### src/rtl/i2c_master_arbiter_if.sv
// i2c_master_arbiter_if: client requests, master command and bus-monitor signals of the arbiter
interface i2c_master_arbiter_if;
    logic        REQ0, REQ1, RNW0, RNW1;
    logic [6:0]  ADDR0, ADDR1;
    logic [15:0] WDATA0, WDATA1;
    logic        GNT0, GNT1, DONE0, DONE1, ERR0, ERR1, BUSY, START_STB, RNW;
    logic [6:0]  I2c_addr_master;
    logic [15:0] Wr_data_master;
    logic        SCL, SDA_OUT, SDA_OE;
    modport master (
        input  REQ0, REQ1, RNW0, RNW1, ADDR0, ADDR1, WDATA0, WDATA1, SCL, SDA_OUT, SDA_OE,
        output GNT0, GNT1, DONE0, DONE1, ERR0, ERR1, BUSY, START_STB, RNW, I2c_addr_master, Wr_data_master
    );
    modport slave (
        output REQ0, REQ1, RNW0, RNW1, ADDR0, ADDR1, WDATA0, WDATA1, SCL, SDA_OUT, SDA_OE,
        input  GNT0, GNT1, DONE0, DONE1, ERR0, ERR1, BUSY, START_STB, RNW, I2c_addr_master, Wr_data_master
    );
endinterface

### src/rtl/i2c_master_arbiter.sv
// i2c_master_arbiter: round-robin two-client sequencer for master_i2c with STOP detection, bus-free gap and watchdog
module i2c_master_arbiter #(
    parameter int TIMEOUT = 4000,
    parameter int TO_W    = 12,
    parameter int T_BUF   = 4
) (
    input logic CLK,
    input logic RESET,
    i2c_master_arbiter_if.master bus
);
    localparam int GW = $clog2(T_BUF) + 1;
    typedef enum logic [2:0] {IDLE, LOAD, START, WAIT_STOP, GAP} state_t;
    state_t          state_q, state_d;
    logic            sel_q, sel_d, last_q, last_d, armed_q, armed_d;
    logic [TO_W-1:0] wd_q, wd_d;
    logic [GW-1:0]   gap_q, gap_d;
    logic            scl_q, scl_p_q, sda_q, sda_p_q;
    logic            rnw_q, rnw_d;
    logic [6:0]      addr_q, addr_d;
    logic [15:0]     wdata_q, wdata_d;
    logic [1:0]      done_q, done_d, err_q, err_d;
    logic            own, stop;

    assign own  = state_q inside {LOAD, START, WAIT_STOP};
    assign stop = scl_q & scl_p_q & sda_q & ~sda_p_q;

    assign bus.GNT0            = own & ~sel_q;
    assign bus.GNT1            = own & sel_q;
    assign bus.DONE0           = done_q[0];
    assign bus.DONE1           = done_q[1];
    assign bus.ERR0            = err_q[0];
    assign bus.ERR1            = err_q[1];
    assign bus.BUSY            = state_q != IDLE;
    assign bus.START_STB       = state_q == START;
    assign bus.RNW             = rnw_q;
    assign bus.I2c_addr_master = addr_q;
    assign bus.Wr_data_master  = wdata_q;

    always_ff @(posedge CLK) begin
        if (RESET) begin
            state_q <= IDLE;
            sel_q   <= 1'b0;
            last_q  <= 1'b1;
            armed_q <= 1'b0;
            wd_q    <= '0;
            gap_q   <= '0;
            scl_q   <= 1'b1;
            scl_p_q <= 1'b1;
            sda_q   <= 1'b1;
            sda_p_q <= 1'b1;
            rnw_q   <= 1'b0;
            addr_q  <= '0;
            wdata_q <= '0;
            done_q  <= '0;
            err_q   <= '0;
        end else begin
            state_q <= state_d;
            sel_q   <= sel_d;
            last_q  <= last_d;
            armed_q <= armed_d;
            wd_q    <= wd_d;
            gap_q   <= gap_d;
            scl_q   <= bus.SCL;
            scl_p_q <= scl_q;
            sda_q   <= bus.SDA_OE ? bus.SDA_OUT : 1'b1;
            sda_p_q <= sda_q;
            rnw_q   <= rnw_d;
            addr_q  <= addr_d;
            wdata_q <= wdata_d;
            done_q  <= done_d;
            err_q   <= err_d;
        end
    end

    always_comb begin
        state_d = state_q;
        sel_d   = sel_q;
        last_d  = last_q;
        armed_d = armed_q;
        wd_d    = wd_q;
        gap_d   = gap_q;
        rnw_d   = rnw_q;
        addr_d  = addr_q;
        wdata_d = wdata_q;
        done_d  = '0;
        err_d   = '0;
        case (state_q)
            IDLE: if (bus.REQ0 | bus.REQ1) begin
                sel_d   = (bus.REQ0 & bus.REQ1) ? ~last_q : bus.REQ1;
                state_d = LOAD;
            end
            LOAD: begin
                rnw_d   = sel_q ? bus.RNW1 : bus.RNW0;
                addr_d  = sel_q ? bus.ADDR1 : bus.ADDR0;
                wdata_d = sel_q ? bus.WDATA1 : bus.WDATA0;
                last_d  = sel_q;
                state_d = START;
            end
            START: begin
                wd_d    = '0;
                armed_d = 1'b0;
                state_d = WAIT_STOP;
            end
            WAIT_STOP: begin
                wd_d    = wd_q + 1'b1;
                armed_d = armed_q | ~scl_q;
                // a STOP only counts once SCL has toggled, so the START-time SDA wiggle is ignored
                if (stop & armed_q) begin
                    done_d  = sel_q ? 2'b10 : 2'b01;
                    gap_d   = '0;
                    state_d = GAP;
                end else if (wd_q == TO_W'(TIMEOUT - 1)) begin
                    err_d   = sel_q ? 2'b10 : 2'b01;
                    gap_d   = '0;
                    state_d = GAP;
                end
            end
            GAP: begin
                gap_d   = gap_q + 1'b1;
                state_d = (gap_q == GW'(T_BUF - 1)) ? IDLE : GAP;
            end
            default: state_d = IDLE;
        endcase
    end
endmodule

### src/flat_wrapper.sv
// flat-port wrapper written by rule: the top's interface ports become plain ports
module i2c_master_arbiter_flat 
#(
    parameter int TIMEOUT = 4000,
    parameter int TO_W    = 12,
    parameter int T_BUF   = 4
)
  (CLK, RESET, bus_REQ0, bus_REQ1, bus_RNW0, bus_RNW1, bus_ADDR0, bus_ADDR1, bus_WDATA0, bus_WDATA1, bus_SCL, bus_SDA_OUT, bus_SDA_OE, bus_GNT0, bus_GNT1, bus_DONE0, bus_DONE1, bus_ERR0, bus_ERR1, bus_BUSY, bus_START_STB, bus_RNW, bus_I2c_addr_master, bus_Wr_data_master);
  i2c_master_arbiter_if bus_i ();
  input logic CLK;
  input logic RESET;
  input wire logic [$bits(bus_i.REQ0)-1:0] bus_REQ0;
  input wire logic [$bits(bus_i.REQ1)-1:0] bus_REQ1;
  input wire logic [$bits(bus_i.RNW0)-1:0] bus_RNW0;
  input wire logic [$bits(bus_i.RNW1)-1:0] bus_RNW1;
  input wire logic [$bits(bus_i.ADDR0)-1:0] bus_ADDR0;
  input wire logic [$bits(bus_i.ADDR1)-1:0] bus_ADDR1;
  input wire logic [$bits(bus_i.WDATA0)-1:0] bus_WDATA0;
  input wire logic [$bits(bus_i.WDATA1)-1:0] bus_WDATA1;
  input wire logic [$bits(bus_i.SCL)-1:0] bus_SCL;
  input wire logic [$bits(bus_i.SDA_OUT)-1:0] bus_SDA_OUT;
  input wire logic [$bits(bus_i.SDA_OE)-1:0] bus_SDA_OE;
  output wire logic [$bits(bus_i.GNT0)-1:0] bus_GNT0;
  output wire logic [$bits(bus_i.GNT1)-1:0] bus_GNT1;
  output wire logic [$bits(bus_i.DONE0)-1:0] bus_DONE0;
  output wire logic [$bits(bus_i.DONE1)-1:0] bus_DONE1;
  output wire logic [$bits(bus_i.ERR0)-1:0] bus_ERR0;
  output wire logic [$bits(bus_i.ERR1)-1:0] bus_ERR1;
  output wire logic [$bits(bus_i.BUSY)-1:0] bus_BUSY;
  output wire logic [$bits(bus_i.START_STB)-1:0] bus_START_STB;
  output wire logic [$bits(bus_i.RNW)-1:0] bus_RNW;
  output wire logic [$bits(bus_i.I2c_addr_master)-1:0] bus_I2c_addr_master;
  output wire logic [$bits(bus_i.Wr_data_master)-1:0] bus_Wr_data_master;
  assign bus_i.REQ0 = bus_REQ0;
  assign bus_i.REQ1 = bus_REQ1;
  assign bus_i.RNW0 = bus_RNW0;
  assign bus_i.RNW1 = bus_RNW1;
  assign bus_i.ADDR0 = bus_ADDR0;
  assign bus_i.ADDR1 = bus_ADDR1;
  assign bus_i.WDATA0 = bus_WDATA0;
  assign bus_i.WDATA1 = bus_WDATA1;
  assign bus_i.SCL = bus_SCL;
  assign bus_i.SDA_OUT = bus_SDA_OUT;
  assign bus_i.SDA_OE = bus_SDA_OE;
  assign bus_GNT0 = bus_i.GNT0;
  assign bus_GNT1 = bus_i.GNT1;
  assign bus_DONE0 = bus_i.DONE0;
  assign bus_DONE1 = bus_i.DONE1;
  assign bus_ERR0 = bus_i.ERR0;
  assign bus_ERR1 = bus_i.ERR1;
  assign bus_BUSY = bus_i.BUSY;
  assign bus_START_STB = bus_i.START_STB;
  assign bus_RNW = bus_i.RNW;
  assign bus_I2c_addr_master = bus_i.I2c_addr_master;
  assign bus_Wr_data_master = bus_i.Wr_data_master;
  i2c_master_arbiter #(.TIMEOUT(TIMEOUT), .TO_W(TO_W), .T_BUF(T_BUF)) u_core (.CLK(CLK), .RESET(RESET), .bus(bus_i));
endmodule
### config.mk
export PLATFORM = ihp-sg13g2
export DESIGN_NAME = i2c_master_arbiter_flat
export DESIGN_NICKNAME = d
export VERILOG_FILES = /design/src/rtl/i2c_master_arbiter_if.sv /design/src/rtl/i2c_master_arbiter.sv /design/src/flat_wrapper.sv
export SDC_FILE = /design/constraint.sdc
export NUM_CORES = 1
export LEC_CHECK = 0
export BUFFER_PORTS_ARGS = -buffer_cell sg13g2_buf_2
export CELL_PAD_IN_SITES_DETAIL_PLACEMENT = 0
export CELL_PAD_IN_SITES_GLOBAL_PLACEMENT = 2
export CORE_UTILIZATION = 31
export CTS_BUF_LIST = sg13g2_buf_4
export CTS_CLUSTER_SIZE = 6
export DETAILED_ROUTE_END_ITERATION = 8
export GPL_ROUTABILITY_DRIVEN = 0
export HOLD_SLACK_MARGIN = 0.06
export PLACE_DENSITY = 0.8
export SLEW_MARGIN = 20
export SYNTH_ARGS = -nofsm -noshare
export SYNTH_HDL_FRONTEND = slang
export SYNTH_SLANG_ARGS = --single-unit
### constraint.sdc
create_clock -name CLK -period 0.9 [get_ports CLK]
set_input_delay 0.09 -clock CLK [delete_from_list [all_inputs] [get_ports CLK]]
set_output_delay 0.09 -clock CLK [all_outputs]
set_load 0.01 [all_outputs]
### Word level (Yosys, flattened, before mapping)

Cells that the tools add are included.

* flip-flop bits (word level): 53
* input port bits: 55
* output and inout bits: 32
* logic and storage cells: 68

* add/subtract/negate cells: 2
* equality and inequality tests: 8
* muxes and demuxes: 15
* bitwise operators: 17
* reduce and logical (&&, ||, !) cells: 11

Operator list (count)
* $pmux W12 S2: 1
* $mux W3: 6
* $mux W16: 1
* $pmux W3 S5: 1
* $add A12 B1 Y12 const B: 1
* $eq A12 B12 Y1 const B: 1
* $eq A3 B2 Y1 const B: 3
* $not A1 Y1: 8
* $and A1 B1 Y1: 7
* $mux W7: 1
* $pmux W3 S2: 1
* $reduce_and A2 Y1: 3
* $reduce_bool A3 Y1: 2
* $reduce_bool A2 Y1: 2
* $reduce_or A4 Y1: 1
* $add A3 B1 Y3 const B: 1
* $eq A3 B1 Y1 const B: 1
* $eq A3 B3 Y1 const B: 1
* $logic_not A3 Y1: 1
* $ne A3 B3 Y1 const B: 1
* $reduce_or A3 Y1: 1
* $mux W1: 2
* $mux W2: 1
* $ne A2 B1 Y1 const B: 1
* other kinds (3): 4

### Longest topological paths before layout

Gate-level depths: netlist of the first run.

* depth after elaboration: 6
* gate-level depth with buffers: 6
* mapped depth without buffers: 4

### Worst setup path before layout of the first run

No wires, ideal clock.

* path kind: register to register
* from: register u_core.wd_q[4]
* to: register u_core.state_q[2]
* library setup time: 0.141 ns
* arrival: 0.839 ns
* data required time: 0.759 ns
* setup slack: -0.079 ns
* cell stages (with the launch flop): 5
* buffers on the path: 0
* clock period less this slack: 0.979 ns
* cells stage by stage: dfrbpq_1 > nand4_1 > or2_1 > or2_1 > a221oi_1

* cells in the longest elaborated chain, start to end: 3

RTL lines
* start: declaration: RTL line i2c_master_arbiter.sv:15 `logic [TO_W-1:0] wd_q, wd_d;`
* start signal: assignment: RTL line i2c_master_arbiter.sv:61 `wd_q <= wd_d;`
* $eq A12 B12 Y1: RTL line i2c_master_arbiter.sv:112 `end else if (wd_q == TO_W'(TIMEOUT - 1)) begin`
* $ne A3 B3 Y1 (no source line)
* $reduce_and A2 Y1 (no source line)
* end signal: assignment: RTL line i2c_master_arbiter.sv:57 `state_q <= state_d;`
* end: declaration: RTL line i2c_master_arbiter.sv:13 `state_t state_q, state_d;`

No other way between the ends.
A chain may end at the register's enable or synchronous reset.

### Final worst setup path of the first run

* from: register u_core.state_q[2]
* to: register u_core.gap_q[0]

* cells in the longest elaborated chain, start to end: 3
* elaborated cells between the ends (all ways): 6
* classes of those cells: 3 x eq/ne; 1 x mux; 2 x reduce/logical

RTL lines
* $eq A3 B2 Y1 / $eq A3 B3 Y1 (equally long branches): RTL line i2c_master_arbiter.sv:87 `case (state_q)`
* $ne A3 B3 Y1 (no source line) / $reduce_bool A2 Y1 (equally long branches)
* $reduce_and A2 Y1 (no source line)
* end signal: assignment: RTL line i2c_master_arbiter.sv:62 `gap_q <= gap_d;`
* end: declaration: RTL line i2c_master_arbiter.sv:16 `logic [GW-1:0] gap_q, gap_d;`

Several ways; a longest one is shown, not always the timed one.

==> impl_metrics.py, run 1 <==
metrics = {
    "setup_path": {
        "worstPathMaxFanout": 3,
        "arrival_ns": 1.08,
        "reg2reg_depth": 7,
        "path_class": "reg2reg",
        "cp_slowest_cell": "dfrbpq_2",
        "required_ns": 1.00,
        "cp_cell_sequence": "buf_8 > nor2b_2 > buf_2 > buf_1 > a22oi_1 > nor2_1 > a221oi_1",
        "start_kind": "register",
        "worst_setup_path_end_kind": "register",
        "cp.depth": 7,
        "r2r_setup_slack_ns": -0.08,
        "path_buf_inv": 3,
        "critPathTopFamily": "compound AO/OA/AOI/OAI gates",
        "crit_path_max_incr_delay_ns": 0.21,
    },
    "placement": {
        "place_inst": 468,
        "dpl-instance-area_mm2": 0.00653,
        "portBuffers": 86,
        "dp_hpwl_mm": 8.53,
    },
    "sta": {
        "fin_hold_ws_ns": 0.120,
        "hold_violations": 0,
        "rsz0062_at_grt": "true",
        "drv_fanout": 0,
        "fmax_mhz": 1020,
        "slew_viol_final": 0,
        "max_slew_margin": 0.910,
        "finClkSkew_ns": 0.00549,
        "finalWorstSetupSlack_ns": -0.0797,
        "finalCritPeriodShare": 1.09,
        "setup_violations": 47,
        "min_period_ns": 0.980,
        "tightest_slew_ns": 0.226,
    },
    "synthesis": {
        "synth_seq_cells": 53,
        "seq_area_frac_synth": 0.529,
        "syn_area_mm2": 0.00491,
        "yosysWarnings": 1,
        "synth_cells": 290,
        "ys.flop_type": "dfrbpq_1",
        "ys_types": 28,
        "avgSynthCellArea_um2": 16.9,
    },
    "clock_tree": {
        "cts_max_path_buffers": 2,
        "clk_pin_slew_ns": 0.05,
        "clock-sinks": 53,
        "cts_tree": "built",
        "ctsRootBufferMaster": "buf_4",
        "cts_inserted_buffers": 9,
        "cts_max_level": 3,
        "clock_latency_ns": 0.24,
    },
    "floorplanning": {
        "die_h_um": 161,
        "die_x_um": 161,
        "core_area_mm2": 0.0152,
        "rows": 32,
        "tap_cells": 0,
        "ioPinCount": 87,
        "die_area_mm2": 0.0259,
        "initial_core_util": 0.324,
    },
    "cells_and_area": {
        "mostFrequentLayoutCell": "buf_2",
        "postLayoutCoreUtil": 0.509,
        "area_delta_synth_final_pct": 57.0,
        "antennaDiodeCount": 0,
        "design_area_mm2": 0.00771,
        "fin_nets": 565,
        "fill_cells": 900,
        "drive_gt1_frac": 0.432,
        "final_cell_mix": "buf_2, tiehi, dfrbpq_1, buf_1, nor2_2",
        "stdcell_count": 514,
    },
    "routing": {
        "viasPerCell": 4.93,
        "drt_iter0_drc": 143,
        "ant_nets": 0,
        "drt-total-wl_mm": 11.3,
        "dr.pass1.iters": 4,
        "wire_per_inst_um": 22.0,
        "drc": 0,
        "vias": 2536,
    },
    "global_route": {
        "grt_pass1_wl_mm": 17.2,
        "grtUsageTotal": 0.0583,
        "antenna_found_initial": 0,
        "grt_overflow": 0,
        "grt_pass1_vias": 2699,
        "grt_max_degree": 9,
    },
    "pwr": {
        "powerDensity_mw_per_mm2": 766,
        "ir_worst_vdd_mv": 9.65,
        "p_leak_uw": 0.512,
        "power.total_uw": 5900,
    },
    "hold_path": {
        "min_path_cells": 4,
        "min_path_type": "in2reg",
    },
    "run": {
        "max_cap_viol_count": 0,
    },
    "outcome": {
        "violations": "negative setup slack",
        "status": "finished, violations left",
    },
}
[cell usage after synthesis, drive strengths merged (2+ instances only)]
| master | n | area (um^2) |
|---|---|---|
| a221oi | 4 | 58.1 |
| nand4 | 4 | 43.5 |
| nor3 | 35 | 318 |
| xor2 | 3 | 43.5 |
| nand3 | 4 | 36.3 |
| mux2 | 26 | 472 |
| nand2b | 2 | 18.1 |
| xnor2 | 7 | 102 |
| buf | 18 | 145 |
| a22oi | 4 | 43.4 |
| nand2 | 16 | 116 |
| nand3b | 3 | 38.1 |
| a21oi | 11 | 99.8 |
| inv | 11 | 59.9 |
| o21ai | 6 | 54.4 |
| or2 | 4 | 36.3 |
| nor2b | 4 | 36.3 |
| nor4 | 5 | 54.4 |
| nor2 | 64 | 468 |
| dfrbpq | 53 | 2600 |
[final timing paths]
| path | endpoint | start |
|---|---|---|
| worst max register to register | u_core.gap_q[0] | u_core.state_q[2] |
| worst min register to register | u_core.scl_p_q | u_core.scl_q |
| worst min-delay path | u_core.sel_q | bus_REQ0 |
| worst max-delay path | u_core.gap_q[0] | u_core.state_q[2] |
[registers in the layout, summed over array words and instances, names as in the netlist, 2 cells and up]
| register | flops |
|---|---|
| u_core.bus.Wr_data_master | 16 |
| u_core.wd_q | 12 |
| u_core.bus.I2c_addr_master | 7 |
| u_core.gap_q | 3 |
| u_core.state_q | 3 |
| u_core.done_q | 2 |
| u_core.err_q | 2 |
[worst reg2reg max path, delay by kind of cell (launching register included)]
| kind | cells | stage delay (ns) |
|---|---|---|
| simple gates | 2 | 0.11 |
| flops | 1 | 0.21 |
| buf+inv | 3 | 0.23 |
| compound gates | 2 | 0.29 |
[cell families (layout without fill, tap and decap cells)]
group | count (synthesis) | after routing | share of synthesized area
AOI/OAI and AO/OA | 26 | 26 | 0.0547
buffers and inverters | 29 | 201 | 0.0418
and+or+nand+nor | 145 | 145 | 0.248
DFF | 53 | 53 | 0.529
xor gates and xnor gates | 10 | 10 | 0.0296
muxes | 26 | 26 | 0.0961
other | 1 | 53 | 0.00148
[routing by layer]
metal | up-vias | routed length [um] | track usage
Metal1 | 1416 | - | -
Metal4 | 0 | 102 | 0
Metal5 | - | 0 | 0
Metal3 | 23 | 4790 | 0.0895
Metal2 | 1097 | 6430 | 0.151
[repair_timing]
| action | in CTS | in global routing |
|---|---|---|
| hold buffers | 4 | 0 |
| setup buffers | 13 | 14 |
| pin swaps | 9 | 56 |
| hold endpoints to repair | 3 | 0 |
| resized for setup | 47 | 74 |
| setup endpoints to repair | 46 | 51 |
[area by class of cell]
type,count,area [um^2],area share
Tie cell,53,385,0.0499
Clock inverter,6,32.7,0.00424
Clock buffer,9,131,0.0169
Sequential cell,53,2610,0.339
Multi-Input combinational cell,207,2510,0.325
Timing Repair Buffer,175,1980,0.257
Inverter,11,61.7,0.00800
[report_power, final]
| group | total (uW) | switching (uW) | internal (uW) |
|---|---|---|---|
| clock network | 928 | 538 | 390 |
| registers | 3500 | 70.5 | 3430 |
| logic | 1480 | 657 | 819 |
| total | 5900 | 1270 | 4640 |
[metrics by stage]
stage                     TNS [ns]  setup WS, ns
after global placement      -0.804        -0.104
final                        -1.44       -0.0797
after floorplan            -0.0933       -0.0587
after global routing         -4.75        -0.170
after detailed placement     -1.29       -0.0960
after CTS                   -0.763       -0.0942
(Power assumes the default switching activity.)
==> inputs of run 2 (changes only) <==
REMOVE_ABC_BUFFERS = 1   (was unset)
==> run 2 against run 1 <==
Clock power down 3.0%. Critical path type unchanged. Worst setup slack better by 0.023 ns. Routed wire length down 0.73%. The flow still finishes with violations (negative setup slack). Largest cell class unchanged.
==> impl_metrics.py, run 2 (synthesis gave the netlist of run 1 again) <==
metrics = {
    "floorplanning": {
        "die_area_mm2": 0.0259,
        "initial_core_util": 0.324,
        "die_x_um": 161,
        "die_h_um": 161,
        "ioPinCount": 87,
        "rows": 32,
        "core_area_mm2": 0.0152,
        "tap_cells": 0,
    },
    "placement": {
        "place_inst": 474,
        "portBuffers": 86,
        "dp_hpwl_mm": 8.74,
        "dpl-instance-area_mm2": 0.00659,
    },
    "clock_tree": {
        "cts_max_level": 3,
        "clk_pin_slew_ns": 0.05,
        "cts_max_path_buffers": 2,
        "cts_tree": "built",
        "clock-sinks": 53,
        "cts_inserted_buffers": 9,
        "ctsRootBufferMaster": "buf_4",
        "clock_latency_ns": 0.23,
    },
    "pwr": {
        "p_sw_uw": 1220,
        "ir_worst_vdd_mv": 10.5,
        "powerDensity_mw_per_mm2": 763,
        "intPower_uw": 4610,
        "p_comb_frac": 0.246,
        "switching_share": 0.210,
        "p_leak_uw": 0.515,
        "pwr-share-seq": 0.600,
        "clkPwrFrac": 0.154,
    },
    "cells_and_area": {
        "final_cell_mix": "buf_2, tiehi, buf_1, dfrbpq_1, nor2_2",
        "drive_gt1_frac": 0.412,
        "largest_reg_flops": 16,
        "antennaDiodeCount": 0,
        "mostFrequentLayoutCell": "buf_2",
        "postLayoutCoreUtil": 0.505,
        "design_area_mm2": 0.00765,
        "area_delta_synth_final_pct": 55.8,
        "stdcell_count": 514,
        "fin_nets": 568,
    },
    "setup_path": {
        "path_class": "reg2reg",
        "required_ns": 1.00,
        "cp_slowest_cell": "or4_2",
        "worst_setup_path_end_kind": "register",
        "worstPathMaxFanout": 3,
        "cp_cell_sequence": "nand3_1 > or4_2 > or2_1 > a221oi_1",
        "crit_path_max_incr_delay_ns": 0.22,
        "path_buf_inv": 0,
        "start_kind": "register",
        "arrival_ns": 1.06,
        "critPathTopFamily": "simple AND/OR/NAND/NOR gates",
    },
    "sta": {
        "max_slew_margin": 0.920,
        "min_period_ns": 0.956,
        "hold_violations": 0,
        "finClkSkew_ns": 0.00575,
        "finalWorstSetupSlack_ns": -0.0563,
        "setup_violations": 46,
        "drv_fanout": 0,
        "finalCritPeriodShare": 1.06,
        "slew_viol_final": 0,
        "fmax_mhz": 1050,
        "rsz0062_at_grt": "true",
        "fin_hold_ws_ns": 0.0971,
        "tightest_slew_ns": 0.201,
    },
    "routing": {
        "drc": 0,
        "viasPerCell": 4.94,
        "ant_nets": 0,
        "dr.pass1.iters": 4,
        "vias": 2538,
        "drt-total-wl_mm": 11.2,
        "wire_per_inst_um": 21.9,
        "drt_iter0_drc": 135,
    },
    "global_route": {
        "grtUsageTotal": 0.0589,
        "antenna_found_initial": 0,
        "grt_overflow": 0,
        "grt_pass1_vias": 2713,
        "grt_pass1_wl_mm": 17.3,
        "grt_max_degree": 9,
    },
    "outcome": {
        "status": "finished, violations left",
        "violations": "negative setup slack",
    },
    "hold_path": {
        "min_path_type": "in2reg",
    },
    "run": {
        "max_cap_viol_count": 0,
    },
}
## run 2: cell count changes in the layout (fill, tap and decap cells not counted), moves of 2 or more
cell / change
buf_8: -6
buf_1: +9
nor3_1: +3
buf_16: +2
nor3_2: -3
nand2_2: +2
nand2_1: -2
inv_1: -3
## run 2: power by group through the flow
stage	Sequential, uW	Combinational, uW	Clock, uW
detailed placement	3540	1060	0
global placement	3530	1060	0
CTS	3500	1240	944
finish	3500	1430	900
floorplan	3590	428	0
global route	3510	1570	1040
## run 2: timing repair
action | CTS | global route
pin swaps | 24 | 40
setup buffers | 17 | 8
hold buffers | 4 | 0
setup endpoints to repair | 50 | 52
hold endpoints to repair | 3 | 0
resized for setup | 48 | 61
## run 2: worst paths after layout
kind	end	slack (ns)	start	cells past startpoint
worst max-delay path	u_core.state_q[2]	-0.06	u_core.wd_q[10]	4
worst min-delay path	u_core.sel_q	0.1	bus_REQ0	4
worst max register to register	u_core.state_q[2]	-0.06	u_core.wd_q[10]	4
worst min register to register	u_core.armed_q	0.29	u_core.armed_q	2
## run 2: routing by layer
layer	global-route usage	routed length, um
Metal5	0	0
Metal4	0	64
Metal3	0.0934	4700
Metal2	0.149	6480
## run 2: worst reg2reg max path, stage by stage (launching register included)
cell and delay (ns):
dfrbpq_1 0.20, nand3_1 0.10, or4_2 0.22, or2_1 0.16, a221oi_1 0.14
## run 2: cell type report
| cell class | count | area (um^2) |
|---|---|---|
| Sequential cell | 53 | 2610 |
| Timing Repair Buffer | 178 | 1970 |
| Clock buffer | 9 | 131 |
| Clock inverter | 3 | 16.3 |
| Multi-Input combinational cell | 207 | 2470 |
| Tie cell | 53 | 385 |
| Inverter | 11 | 61.7 |
| Fill cell | 891 | 7500 |
## run 2: per-stage QoR
step                power, uW  worst slack, ns  setup TNS, ns
floorplan                4020           -0.425         -12.94
global placement         4590           -0.111          -1.44
detailed placement       4600           -0.126          -2.02
CTS                      5680          -0.0528          -1.21
global route             6110           -0.131          -5.01
finish                   5840          -0.0563          -1.38
==> inputs of run 3 (changes only) <==
CORE_ASPECT_RATIO = 1.2   (was unset)
==> run 3 against run 2 <==
The run still ends with negative setup slack unresolved. Cell count fell by 0.78%. Sequential share of layout area is 0.24 points higher. Utilization decreased by 1.7 points. Clock power down 2%. Critical endpoint is now u_core.wd_q[6]. Largest power group unchanged.
==> impl_metrics.py, run 3 (synthesis gave the netlist of run 1 again) <==
metrics = {
    "outcome": {
        "status": "finished, violations left",
        "violations": "negative setup slack",
    },
    "routing": {
        "drc": 0,
        "dr.pass1.iters": 4,
        "drt_iter0_drc": 125,
        "ant_nets": 0,
        "wire_per_inst_um": 22.1,
        "drt-total-wl_mm": 11.3,
        "vias": 2515,
        "viasPerCell": 4.93,
    },
    "setup_path": {
        "path_buf_inv": 3,
        "path_class": "reg2reg",
        "required_ns": 1.02,
        "worst_setup_path_end_kind": "register",
        "cp_cell_sequence": "nand2b_2 > buf_2 > buf_2 > nor4_2 > buf_1 > xnor2_1 > nor2_1",
        "worstPathMaxFanout": 5,
        "cp_slowest_cell": "dfrbpq_2",
        "start_kind": "register",
        "arrival_ns": 1.15,
        "critPathTopFamily": "simple AND/OR/NAND/NOR gates",
        "r2r_setup_slack_ns": -0.13,
        "cpMostUsedCell": "buf_2",
        "crit_path_max_incr_delay_ns": 0.20,
    },
    "floorplanning": {
        "rows": 36,
        "die_x_um": 150,
        "tap_cells": 0,
        "initial_core_util": 0.316,
        "die_h_um": 173,
        "core_area_mm2": 0.0155,
        "die_area_mm2": 0.0259,
        "ioPinCount": 87,
    },
    "global_route": {
        "grt_pass1_vias": 2567,
        "grt_pass1_wl_mm": 16.7,
        "grt_overflow": 0,
        "antenna_found_initial": 0,
        "grtUsageTotal": 0.0572,
        "grt_max_degree": 9,
    },
    "sta": {
        "slew_viol_final": 0,
        "rsz0062_at_grt": "true",
        "min_period_ns": 1.03,
        "drv_fanout": 0,
        "finalCritPeriodShare": 1.14,
        "setup_violations": 43,
        "max_slew_margin": 0.902,
        "finClkSkew_ns": 0.00394,
        "hold_violations": 0,
        "finalWorstSetupSlack_ns": -0.126,
        "fmax_mhz": 975,
        "tightest_slew_ns": 0.247,
    },
    "clock_tree": {
        "clock-sinks": 53,
        "ctsRootBufferMaster": "buf_4",
        "cts_tree": "built",
        "cts_max_level": 3,
        "clk_pin_slew_ns": 0.05,
        "cts_inserted_buffers": 9,
        "cts_max_path_buffers": 2,
        "clock_latency_ns": 0.24,
    },
    "cells_and_area": {
        "largest_reg_flops": 16,
        "antennaDiodeCount": 0,
        "fin_nets": 564,
        "mostFrequentLayoutCell": "buf_2",
        "area_delta_synth_final_pct": 54.4,
        "stdcell_count": 510,
        "fill_cells": 941,
        "final_cell_mix": "buf_2, tiehi, dfrbpq_1, buf_1, nor2_1",
        "drive_gt1_frac": 0.435,
    },
    "run": {
        "max_cap_viol_count": 0,
    },
    "placement": {
        "portBuffers": 86,
        "place_inst": 468,
        "dp_hpwl_mm": 8.62,
        "preCtsSetupSlack_ns": -0.0913,
    },
    "hold_path": {
        "min_path_type": "in2reg",
    },
    "pwr": {
        "ir_worst_vdd_mv": 8.84,
        "powerDensity_mw_per_mm2": 764,
        "p_leak_uw": 0.537,
    },
}
## run 3: area by class of cell
cell class,instances,area (um^2),area share
tie,53,385,0.0507
clock inverter,3,16.3,0.00215
multi-input combinational,207,2540,0.335
timing repair buffer,174,1840,0.243
clock buffer,9,131,0.0172
sequential,53,2600,0.343
inverter,11,61.7,0.00814
## run 3: path summary, 6_finish.rpt
kind,cells past startpoint,end,startpoint
hold reg to reg,2,u_core.armed_q,u_core.armed_q
setup / recovery,7,u_core.wd_q[6],u_core.state_q[2]
setup reg to reg,7,u_core.wd_q[6],u_core.state_q[2]
hold / removal,4,u_core.sel_q,bus_REQ0
## run 3: worst reg2reg max path: stages (launching register included)
cell and delay [ns]:
dfrbpq_2 0.20, nand2b_2 0.12, buf_2 0.10, buf_2 0.08
nor4_2 0.17, buf_1 0.12, xnor2_1 0.09, nor2_1 0.04
## run 3: report_power, final
part	switching [uW]	internal, uW
combinational	638	753
sequential	86.2	3430
clock	507	379
total	1230	4560
## run 3: per-stage QoR
step / hold WS, ns / util / setup TNS (ns) / total power (uW) / instance area (um^2)
floorplan: 0.143 / - / -12.94 / 4020 / 5140
global placement: 0.243 / 0.416 / -1.41 / 4540 / 6470
detailed placement: 0.246 / 0.416 / -1.88 / 4550 / 6470
CTS: 0.0939 / 0.449 / -0.686 / 5550 / 6980
global route: 0.0945 / 0.488 / -4.05 / 6040 / 7580
finish: 0.120 / 0.488 / -1.42 / 5790 / 7580
## run 3: repair_timing
| item | in CTS | in global routing |
|---|---|---|
| resized for setup | 33 | 89 |
| endpoints found under the hold margin | 3 | 0 |
| setup buffers | 17 | 11 |
| endpoints found under the setup margin | 47 | 50 |
| pin swaps | 15 | 45 |
| hold buffers | 4 | 0 |
## run 3: metal layers
metal | GRT usage | wire length [um]
Metal3 | 0.0863 | 4660
Metal2 | 0.148 | 6450
Metal4 | 0 | 141
Metal5 | 0 | 0
